[src/rtl/bus_ctrl_decoder.sv]
// Bus control decoder: captures the granted master's request, decodes the slave code and
// holds one registered enable until that slave completes. Optional ACCESS watchdog: BUS_TIMEOUT_EN.
module bus_ctrl_decoder #(
  parameter int NUM_MASTERS    = 2,
  parameter int NUM_SLAVES     = 3,
  parameter int SLV_W          = 2,
  parameter int ADDR_W         = 7,
  parameter int TIMEOUT_CYCLES = 16,
  localparam int REQ_W  = SLV_W + 1 + ADDR_W,
  localparam int MSEL_W = (NUM_MASTERS > 1) ? $clog2(NUM_MASTERS) : 1
) (
  input  logic                         clk,
  input  logic                         rst,
  input  logic [NUM_MASTERS*REQ_W-1:0] m_req,
  input  logic [NUM_MASTERS-1:0]       m_valid,
  input  logic [MSEL_W-1:0]            master_select,
  input  logic [NUM_SLAVES-1:0]        s_ready,
  output logic [ADDR_W-1:0]            address_slave,
  output logic [NUM_SLAVES-1:0]        wen,
  output logic [NUM_SLAVES-1:0]        ren,
  output logic [NUM_MASTERS-1:0]       m_done,
  output logic [NUM_MASTERS-1:0]       m_err,
  output logic                         busy
);

  typedef enum logic [1:0] {
    IDLE   = 2'b00,
    DECODE = 2'b01,
    ACCESS = 2'b10
  } state_t;

  state_t                 state_r;
  state_t                 state_next_s;
  logic [REQ_W-1:0]       word_r;
  logic [REQ_W-1:0]       word_next_s;
  logic [MSEL_W-1:0]      owner_r;
  logic [MSEL_W-1:0]      owner_next_s;
  logic [ADDR_W-1:0]      addr_next_s;
  logic [NUM_SLAVES-1:0]  wen_next_s;
  logic [NUM_SLAVES-1:0]  ren_next_s;
  logic [NUM_MASTERS-1:0] done_next_s;
  logic [NUM_MASTERS-1:0] err_next_s;
  logic                   busy_next_s;

  logic                   req_hit_s;
  logic [REQ_W-1:0]       sel_word_s;
  logic [SLV_W-1:0]       slv_idx_s;
  logic                   code_ok_s;
  logic                   rw_s;
  logic [NUM_SLAVES-1:0]  slv_onehot_s;
  logic                   sel_ready_s;
  logic [NUM_MASTERS-1:0] owner_onehot_s;
  logic                   timeout_s;

  // Slave index is the bitwise complement of the code, i.e. (2^SLV_W-1) - code.
  assign slv_idx_s   = ~word_r[REQ_W-1:ADDR_W+1];
  assign rw_s        = word_r[ADDR_W];
  assign code_ok_s   = ({1'b0, slv_idx_s} < (SLV_W+1)'(NUM_SLAVES));
  assign sel_ready_s = |(s_ready & slv_onehot_s);

  // Mux the granted master's word; out-of-range selects match nothing.
  always_comb begin
    req_hit_s  = 1'b0;
    sel_word_s = {REQ_W{1'b0}};
    for (int i = 0; i < NUM_MASTERS; i++) begin
      req_hit_s  = req_hit_s | (m_valid[i] & (master_select == MSEL_W'(i)));
      sel_word_s = sel_word_s | ({REQ_W{master_select == MSEL_W'(i)}} & m_req[i*REQ_W +: REQ_W]);
    end
  end

  // One-hot views of the captured slave index and owning master.
  always_comb begin
    slv_onehot_s   = {NUM_SLAVES{1'b0}};
    owner_onehot_s = {NUM_MASTERS{1'b0}};
    for (int i = 0; i < NUM_SLAVES; i++) begin
      slv_onehot_s[i] = (slv_idx_s == SLV_W'(i));
    end
    for (int i = 0; i < NUM_MASTERS; i++) begin
      owner_onehot_s[i] = (owner_r == MSEL_W'(i));
    end
  end

`ifdef BUS_TIMEOUT_EN
  localparam int CNT_W = $clog2(TIMEOUT_CYCLES + 1);
  logic [CNT_W-1:0] tmo_cnt_r;

  // Watchdog counter: zero outside ACCESS, counts each ACCESS cycle.
  always_ff @(posedge clk or negedge rst) begin
    if (!rst) begin
      tmo_cnt_r <= {CNT_W{1'b0}};
    end else if (state_r == ACCESS) begin
      tmo_cnt_r <= tmo_cnt_r + CNT_W'(1);
    end else begin
      tmo_cnt_r <= {CNT_W{1'b0}};
    end
  end

  assign timeout_s = (state_r == ACCESS) && (tmo_cnt_r == CNT_W'(TIMEOUT_CYCLES - 1));
`else
  // No watchdog: the comparison is constant false, so ACCESS waits indefinitely.
  assign timeout_s = (TIMEOUT_CYCLES < 0);
`endif

  // Next-state and next-output logic.
  always_comb begin
    state_next_s = state_r;
    word_next_s  = word_r;
    owner_next_s = owner_r;
    addr_next_s  = address_slave;
    wen_next_s   = wen;
    ren_next_s   = ren;
    done_next_s  = {NUM_MASTERS{1'b0}};
    err_next_s   = {NUM_MASTERS{1'b0}};
    case (state_r)
      IDLE: begin
        if (req_hit_s) begin
          word_next_s  = sel_word_s;
          owner_next_s = master_select;
          state_next_s = DECODE;
        end else begin
          state_next_s = IDLE;
        end
      end
      DECODE: begin
        if (code_ok_s) begin
          addr_next_s = word_r[ADDR_W-1:0];
          if (rw_s) begin
            wen_next_s = slv_onehot_s;
          end else begin
            ren_next_s = slv_onehot_s;
          end
          state_next_s = ACCESS;
        end else begin
          err_next_s   = owner_onehot_s;
          state_next_s = IDLE;
        end
      end
      ACCESS: begin
        if (sel_ready_s) begin
          wen_next_s   = {NUM_SLAVES{1'b0}};
          ren_next_s   = {NUM_SLAVES{1'b0}};
          done_next_s  = owner_onehot_s;
          state_next_s = IDLE;
        end else if (timeout_s) begin
          wen_next_s   = {NUM_SLAVES{1'b0}};
          ren_next_s   = {NUM_SLAVES{1'b0}};
          err_next_s   = owner_onehot_s;
          state_next_s = IDLE;
        end else begin
          state_next_s = ACCESS;
        end
      end
      default: begin
        wen_next_s   = {NUM_SLAVES{1'b0}};
        ren_next_s   = {NUM_SLAVES{1'b0}};
        state_next_s = IDLE;
      end
    endcase
    // Busy covers the whole transaction including its final response pulse.
    busy_next_s = (state_next_s != IDLE) | (|done_next_s) | (|err_next_s);
  end

  // State, captured request and registered outputs.
  always_ff @(posedge clk or negedge rst) begin
    if (!rst) begin
      state_r       <= IDLE;
      word_r        <= {REQ_W{1'b0}};
      owner_r       <= {MSEL_W{1'b0}};
      address_slave <= {ADDR_W{1'b0}};
      wen           <= {NUM_SLAVES{1'b0}};
      ren           <= {NUM_SLAVES{1'b0}};
      m_done        <= {NUM_MASTERS{1'b0}};
      m_err         <= {NUM_MASTERS{1'b0}};
      busy          <= 1'b0;
    end else begin
      state_r       <= state_next_s;
      word_r        <= word_next_s;
      owner_r       <= owner_next_s;
      address_slave <= addr_next_s;
      wen           <= wen_next_s;
      ren           <= ren_next_s;
      m_done        <= done_next_s;
      m_err         <= err_next_s;
      busy          <= busy_next_s;
    end
  end

endmodule

[config.mk]
export PLATFORM = ihp-sg13g2
export DESIGN_NAME = bus_ctrl_decoder
export DESIGN_NICKNAME = d
export VERILOG_FILES = /design/src/rtl/bus_ctrl_decoder.sv
export SDC_FILE = /design/constraint.sdc
export NUM_CORES = 1
export LEC_CHECK = 0
export BUFFER_PORTS_ARGS = -buffer_cell sg13g2_buf_2
export CORE_MARGIN = 20
export CORE_UTILIZATION = 56
export CTS_CLUSTER_DIAMETER = 120
export DETAILED_ROUTE_END_ITERATION = 12
export GPL_ROUTABILITY_DRIVEN = 0
export HOLD_SLACK_MARGIN = 0.06
export PLACE_DENSITY = 0.95
export SLEW_MARGIN = 0
export SYNTH_ARGS = -nofsm -noshare
export SYNTH_HDL_FRONTEND = slang
export SYNTH_SLANG_ARGS = --single-unit
[constraint.sdc]
create_clock -name clk -period 2.39 [get_ports clk]
set_input_delay 0.3585 -clock clk [delete_from_list [all_inputs] [get_ports clk]]
set_output_delay 0.3585 -clock clk [all_outputs]
set_load 0.005 [all_outputs]
==> flow_summary.toml, run 1 <==
[logic_synthesis]
syn-num-nets = 147
syn-instance-count = 119
ys_types = 23
synth_top_area_share_pct = 57.6
synth-main-ff-cell = "dfrbpq_1"
synth_area_leader_cell = "dfrbpq_1"
avgSynthCellArea_sq_um = 22.2
yosysSeqAreaShare_pct = 57.6
yosys_warnings = 1
synthTopCellsByArea = "dfrbpq_1 58%, mux2_1 19%, a221oi_1 3.9%"
synth-seq-cells = 31
syn_area_sq_um = 2640

[job]
max_cap_viol_count = 0

[layout]
diodes = 0
drive_gt1_share_pct = 31.1
filler_cell_count = 189
layout.nets = 209
fin_util_pct = 72.4
syn_to_final_growth_pct = 20.2

[sta]
slew-limit-headroom_pct = 85.5
drv_fanout = 0
hold_viol = 0
fin_tns_setup_ns = 0
setup_viol = 0
skew_ns = 0.00468
fin_crit_ns = 1.18
post-route-period-util_pct = 49.4
drv_slew = 0
rsz0062_at_grt = "false"
tightest_slew_ns = 0.364
max_clock_freq_mhz = 847
hold_slack_ns = 0.317

[hold_path]
min_to = "m_err[0]"
whs_path_depth = 1
hold_path_class = "flip-flop to flip-flop"
min_from = "owner_r"

[route]
firstDrtPassIters = 4
viasPerCell = 6.29
post_drt_wl_per_cell_um = 27.4
drt-total-wl_um = 4940
drcViolationCount = 0
routed-via-count = 1132
drt_iter0_markers = 83
postRouteAntennaNets = 0

[clocking]
cts_sinks = 31
postCtsHoldBufs = 0
clock_path_buffers = 2
cts_setup_buffers = 0
htree_levels = 3
insertion_delay_ns = 0.22
path_clk_slew_ns = 0.05
numCtsBuffers = 9
tritoncts = "built"
cts_resized = 0
cts_root_buffer = "buf_2"

[floorplanning]
core_sq_um = 4380
rows = 17
dieArea_sq_um = 11800
die_h_um = 109
die_x_um = 109
ioPinCount = 46
nWellTaps = 0
initial_utilization_pct = 60.2

[place]
hpwl_um = 3980
numPortBuffers = 45

[global_routing]
grt_max_degree = 9
grt_pass1_vias = 1168
antenna_found_initial = 0
overflow = 0
track_usage_pct = 6.11
grt_pass1_wl_um = 7790

[setup_path]
cp_data_arrival_time_ns = 1.29
rr_startpoint = "word_r[8]"
cp-start-kind = "flip-flop"
crit_required_ns = 2.49
cp-end-kind = "flip-flop"
ff2ff_setup_slack_ns = 1.21
rr_endpoint = "wen[1]"
critPathKind = "flip-flop to flip-flop"
r2r_cells = 4
crit_fanout = 8

[power_and_ir_drop]
p_comb_share_pct = 4.1
p_sw_mw = 0.125
max-vdd-ir-drop_uv = 2120
p_clk_share_pct = 20.3
p_sw_share_pct = 13.8
pwr-share-seq_pct = 75.6
power.internal_mw = 0.782
power.leakage_nw = 96.1
p_per_area_nw_per_um2 = 286

[outcome]
status = "complete, no violations"
-- per-layer routing --
metal | wire length (um) | track usage [%] | vias up | share of wire (%)
Metal1 | - | - | 578 | -
Metal2 | 2660 | 16.2 | 520 | 54
Metal3 | 2120 | 9.20 | 34 | 43
Metal4 | 163 | 0 | 0 | 3.3
Metal5 | 0 | 0 | - | 0
-- placed cells by master, fill, tap and decap left out, types with 2 or more instances in the layout --
cell | netlist | final
dfrbpq_1 | 31 | 31
nor4_1 | 2 | 2
nand2b_1 | 3 | 3
nor3_1 | 2 | 2
nand4_1 | 2 | 2
mux2_1 | 28 | 28
buf_1 | 3 | 12
buf_2 | 3 | 54
o21ai_1 | 2 | 2
a21o_1 | 6 | 6
nand2_1 | 2 | 2
a221oi_1 | 7 | 7
nand3b_1 | 6 | 6
inv_1 | 7 | 8
nor2b_1 | 4 | 4
nand3_1 | 3 | 3
nor2_1 | 2 | 2
-- state kept, by name (all words and copies together), names as in the netlist --
name           flops
address_slave      7
state_r            2
m_err              2
ren                3
word_r            10
busy               1
wen                3
m_done             2
owner_r            1
-- synthesized netlist by cell type (all sizes together) (2+ instances only) --
cell type and count:
nor2 3, nand4 2, o21ai 2, a21o 6, nand3b 6, nand3 3, nor3 2, nand2 2
a221oi 7, nor2b 4, dfrbpq 31, mux2 29, nand2b 3, inv 7, buf 6, nor4 2
-- cell families (layout without fill, tap and decap cells) --
kind of cell,count (synthesis),after routing,synth area share [%]
and+or+nand+nor,29,29,10.9
buffers and inverters,13,74,3.30
muxes,29,29,20.0
DFF,31,31,57.6
AOI/OAI and AO/OA,17,17,8.19
-- per-stage QoR --
step	std cells	power, mW	area [sq um]	setup WS (ns)
floorplan	119	0.709	2640	1.38
global placement	170	0.731	3080	1.14
detailed placement	170	0.733	3080	1.10
CTS	180	0.908	3170	1.23
global route	180	0.934	3170	1.13
finish	180	0.907	3170	1.21
-- critical path, stage by stage, from the launching register on --
cell and delay, ns:
dfrbpq_1 0.23, buf_1 0.17, nor2b_1 0.14, a221oi_1 0.34, a21o_1 0.19
-- worst max-delay path by stage --
stage / slack (ns) / cells past startpoint / from / endpoint
after floorplan: 1.38 / 3 / s_ready[1] / ren[1]
after global placement: 1.14 / 5 / master_select / word_r[1]
after detailed placement: 1.10 / 5 / master_select / word_r[1]
after CTS: 1.23 / 4 / word_r[8] / wen[1]
after global routing: 1.13 / 4 / word_r[8] / wen[1]
final: 1.21 / 4 / word_r[8] / wen[1]
-- cell type report --
class / count / area (sq um) / area share (%)
clock inverters: 1 / 5.44 / 0.172
multi-input cells: 75 / 1030 / 32.5
inverters: 7 / 38.1 / 1.20
flip-flops and latches: 31 / 1520 / 47.9
repair buffers: 57 / 495 / 15.6
clock buffers: 9 / 81.6 / 2.58
-- power by group through the flow --
stage	clock (mW)	sequential, mW	combinational (mW)
after floorplan	0	0.696	0.0129
after global placement	0	0.696	0.0356
after detailed placement	0	0.696	0.0372
after CTS	0.185	0.686	0.0373
after global routing	0.209	0.684	0.0406
final	0.184	0.686	0.0373
No activity file was read; power rests on OpenSTA's default activity.
==> inputs of run 2 (changes only) <==
- CORE_UTILIZATION: 56 -> 52
- PLACE_DENSITY: 0.95 -> 0.91
- clock period: 2.39 -> 1.15 ns (I/O delays scaled with it)
==> flow_summary.toml, run 2 (synthesis gave the netlist of run 1 again) <==
[outcome]
status = "complete, no violations"

[sta]
drv_slew = 0
drv_fanout = 0
max_clock_freq_mhz = 915
hold_viol = 0
tightest_slew_ns = 0.353
rsz0062_at_grt = "false"
setup_viol = 0
slew-limit-headroom_pct = 85.9
fin_crit_ns = 1.09
fin_tns_setup_ns = 0
setup_slack_ns = 0.0567
post-route-period-util_pct = 95.1
hold_slack_ns = 0.177
skew_ns = 0.00411

[floorplanning]
die_h_um = 111
dieArea_sq_um = 12400
initial_utilization_pct = 54.5
core_sq_um = 4830
rows = 18
die_x_um = 111
nWellTaps = 0
ioPinCount = 46

[setup_path]
cp-end-kind = "flip-flop"
critPathKind = "flip-flop to flip-flop"
cp-start-kind = "flip-flop"
slowest_delay_ns = 0.33
cp_data_arrival_time_ns = 1.19
crit_fanout = 6
crit_required_ns = 1.24
crit_slowest_cell = "a221oi_1"
path_cells = "mux2_2, a221oi_1, a21o_1"

[route]
drt-total-wl_um = 4860
post_drt_wl_per_cell_um = 26.8
drt_iter0_markers = 60
drcViolationCount = 0
firstDrtPassIters = 4
viasPerCell = 6.09
postRouteAntennaNets = 0
routed-via-count = 1103

[layout]
layout.cells.non_filler = 181
top_register = "word_r"
mostFrequentLayoutCells = "46 x buf_2, 31 x dfrbpq_1, 28 x mux2_1"
fin_util_pct = 67.1
finalInstanceArea_sq_um = 3240
multi_input_area_sq_um = 1030
diodes = 0
syn_to_final_growth_pct = 23.1
filler_cell_count = 217
final_common_cell = "buf_2"
regArea_sq_um = 1520
reg.largest.list = "word_r (10), address_slave (7)"
largest_reg_flops = 10
layout.nets = 210
drive_gt1_share_pct = 32.0

[global_routing]
grt_pass1_vias = 1196
antenna_found_initial = 0
overflow = 0
grt_max_degree = 9
grt_pass1_wl_um = 7750
track_usage_pct = 5.91

[place]
hpwl_um = 3880
numPortBuffers = 45
dpl_worst_slack_ns = 0.0592
place_inst = 171
placed_area_sq_um = 3110

[power_and_ir_drop]
total_power_mw = 2.03
max-vdd-ir-drop_uv = 6770
p_per_area_nw_per_um2 = 627
power.leakage_nw = 122

[clocking]
path_clk_slew_ns = 0.04
cts_sinks = 31
numCtsBuffers = 9
insertion_delay_ns = 0.21
tritoncts = "built"
clock_path_buffers = 2
cts_setup_buffers = 0
cts_root_buffer = "buf_4"
htree_levels = 3

[job]
max_cap_viol_count = 0

[hold_path]
hold_path_class = "primary input to flip-flop"
## run 2: area by class of cell
type | count | share of cell area [%]
inverter | 7 | 1.17
multi-input combinational | 75 | 31.8
sequential | 31 | 46.8
clock buffer | 9 | 4.03
timing repair buffer | 58 | 16.1
clock inverter | 1 | 0.168
## run 2: metal layers
metal | wire, um | part of all wire [%] | GRT usage, %
Metal4 | 117 | 2.4 | 0.118
Metal5 | 0 | 0 | 0
Metal2 | 2450 | 51 | 14.9
Metal3 | 2290 | 47 | 9.35
## run 2: final timing paths
check / start / end / slack, ns / depth (start not counted)
hold reg to reg: owner_r / m_done[0] / 0.30 / 1
max in group asynchronous: rst / m_err[1] / 0.66 / 2
setup / recovery: word_r[8] / wen[2] / 0.06 / 3
min in group asynchronous: rst / word_r[8] / 0.20 / 1
setup reg to reg: word_r[8] / wen[2] / 0.06 / 3
hold / removal: m_valid[0] / owner_r / 0.18 / 3
## run 2: repair_timing
action,4_1_cts,5_1_grt
hold buffers,0,0
resized for setup,0,0
endpoints found under the setup margin,0,3
## run 2: report_power, final
group          internal, mW  switching, mW
clock                 0.288          0.236
combinational        0.0459         0.0335
sequential             1.43              0
## run 2: critical path, delay by kind of cell, from the launching register on
family | cells | cell delay (ns)
flip-flops | 1 | 0.23
AO/OA/AOI/OAI | 2 | 0.52
multiplexers | 1 | 0.22
==> inputs of run 3 (changes only) <==
- CORE_MARGIN: 20 -> unset
- CTS_CLUSTER_SIZE: unset -> 8
==> flow_summary.toml, run 3 (synthesis gave the netlist of run 1 again) <==
[outcome]
status = "complete, no violations"

[sta]
post-route-period-util_pct = 86.8
slew-limit-headroom_pct = 89.9
drv_fanout = 0
rsz0062_at_grt = "false"
max_clock_freq_mhz = 1000
tightest_slew_ns = 0.253
drv_slew = 0
fin_tns_setup_ns = 0
hold_viol = 0
setup_viol = 0
fin_crit_ns = 0.998
hold_slack_ns = 0.179
skew_ns = 0.00332

[power_and_ir_drop]
max-vdd-ir-drop_uv = 4040
p_clk_share_pct = 25.7
p_sw_mw = 0.268
p_comb_share_pct = 3.8
p_sw_share_pct = 13.2
p_per_area_nw_per_um2 = 626
pwr-share-seq_pct = 70.4
power.internal_mw = 1.76
power.leakage_nw = 118

[place]
hpwl_um = 3880
placed_area_sq_um = 3100
numPortBuffers = 45
place_inst = 170

[global_routing]
track_usage_pct = 6.55
overflow = 0
antenna_found_initial = 0
grt_pass1_wl_um = 7690
grt_max_degree = 9
grt_pass1_vias = 1162

[route]
metal3WireLength_um = 2180
firstDrtPassIters = 5
post_drt_wl_per_cell_um = 27.2
drt-total-wl_um = 4920
routed-via-count = 1104
viasPerCell = 6.10
wl_metal4_um = 152
drcViolationCount = 0
postRouteAntennaNets = 0
wl_metal2_um = 2580
drt_iter0_markers = 55

[floorplanning]
ioPinCount = 46
initial_utilization_pct = 54.9
die_x_um = 106
die_h_um = 106
nWellTaps = 0
core_sq_um = 4800
rows = 18
dieArea_sq_um = 11300

[hold_path]
hold_path_class = "primary input to flip-flop"
min_from = "m_valid[0]"
whs_path_depth = 3
min_to = "owner_r"

[layout]
reg.largest.list = "word_r (10), address_slave (7)"
largest_reg_flops = 10
layout.cells.non_filler = 181
final_common_cell = "buf_2"
diodes = 0
top_register = "word_r"
syn_to_final_growth_pct = 23.1
drive_gt1_share_pct = 32.0
layout.nets = 210
finalInstanceArea_sq_um = 3240
filler_cell_count = 228
mostFrequentLayoutCells = "46 x buf_2, 31 x dfrbpq_1, 28 x mux2_1"

[setup_path]
cp-start-kind = "flip-flop"
cp-end-kind = "flip-flop"
crit_slowest_cell = "dfrbpq_1"
critPathTopFamily = "buffers and inverters"
r2r_cells = 5
rr_endpoint = "ren[1]"
rr_startpoint = "word_r[9]"
ff2ff_setup_slack_ns = 0.15
slowest_delay_ns = 0.23
cp_data_arrival_time_ns = 1.10
path_cells = "buf_1, buf_1, nand3b_1, a221oi_1, a21o_1"
critPathKind = "flip-flop to flip-flop"
crit_fanout = 8
cpMostUsedCell = "buf_1"
crit_required_ns = 1.25
cp.buffers_inverters = 2

[clocking]
tritoncts = "built"
htree_levels = 3
path_clk_slew_ns = 0.04
numCtsBuffers = 9
insertion_delay_ns = 0.21
cts_root_buffer = "buf_4"
cts_sinks = 31
clock_path_buffers = 2

[job]
max_cap_viol_count = 0
[run 3: cell counts in the layout (fill, tap and decap cells not counted)]
Identical to the previous run, type by type.
[run 3: per-stage QoR]
stage	utilization, %	worst slack (ns)	total power [mW]
global placement	64.6	0.0880	1.52
global route	67.6	0.0717	2.10
finish	67.6	0.152	2.03
detailed placement	64.6	0.0190	1.52
CTS	67.4	0.00884	2.05
floorplan	-	0.262	1.47
[run 3: routing by layer]
layer | vias to the layer above | global-route usage, % | part of all wire [%]
Metal2 | 492 | 17.3 | 53
Metal1 | 581 | - | -
Metal3 | 27 | 9.63 | 44
Metal5 | - | 0 | 0.020
Metal4 | 4 | 0.218 | 3.1
[run 3: final cells by class]
type	count	area, sq um	share of cell area [%]
Clock inverter	1	5.44	0.168
Timing Repair Buffer	58	521	16.1
Inverter	7	38.1	1.17
Sequential cell	31	1520	46.8
Multi-Input combinational cell	75	1030	31.8
Clock buffer	9	131	4.03
[run 3: worst max path at each step]
stage,from,endpoint,depth (start not counted)
after floorplan,word_r[8],ren[1],3
after global placement,word_r[8],ren[2],3
after detailed placement,word_r[8],ren[1],3
after CTS,word_r[8],ren[1],3
after global routing,word_r[9],wen[1],5
final,word_r[9],ren[1],5
[run 3: what timing repair did]
item / 4_1_cts / 5_1_grt
setup endpoints to repair: 0 / 5
hold buffers: 0 / 0
gates resized for setup: 0 / 0
setup buffers: 0 / 1
[run 3: power by group through the flow]
stage / Clock, mW / Sequential (mW) / Combinational [mW]
3_3_place_gp: 0 / 1.45 / 0.0743
4_1_cts: 0.538 / 1.43 / 0.0782
2_1_floorplan: 0 / 1.45 / 0.0269
6_report: 0.523 / 1.43 / 0.0782
3_5_place_dp: 0 / 1.45 / 0.0781
5_1_grt: 0.586 / 1.43 / 0.0850
[run 3: worst register-to-register path, stage by stage, from the launching register on]
cell	delay, ns
dfrbpq_1	0.23
buf_1	0.19
buf_1	0.13
nand3b_1	0.10
a221oi_1	0.14
a21o_1	0.10
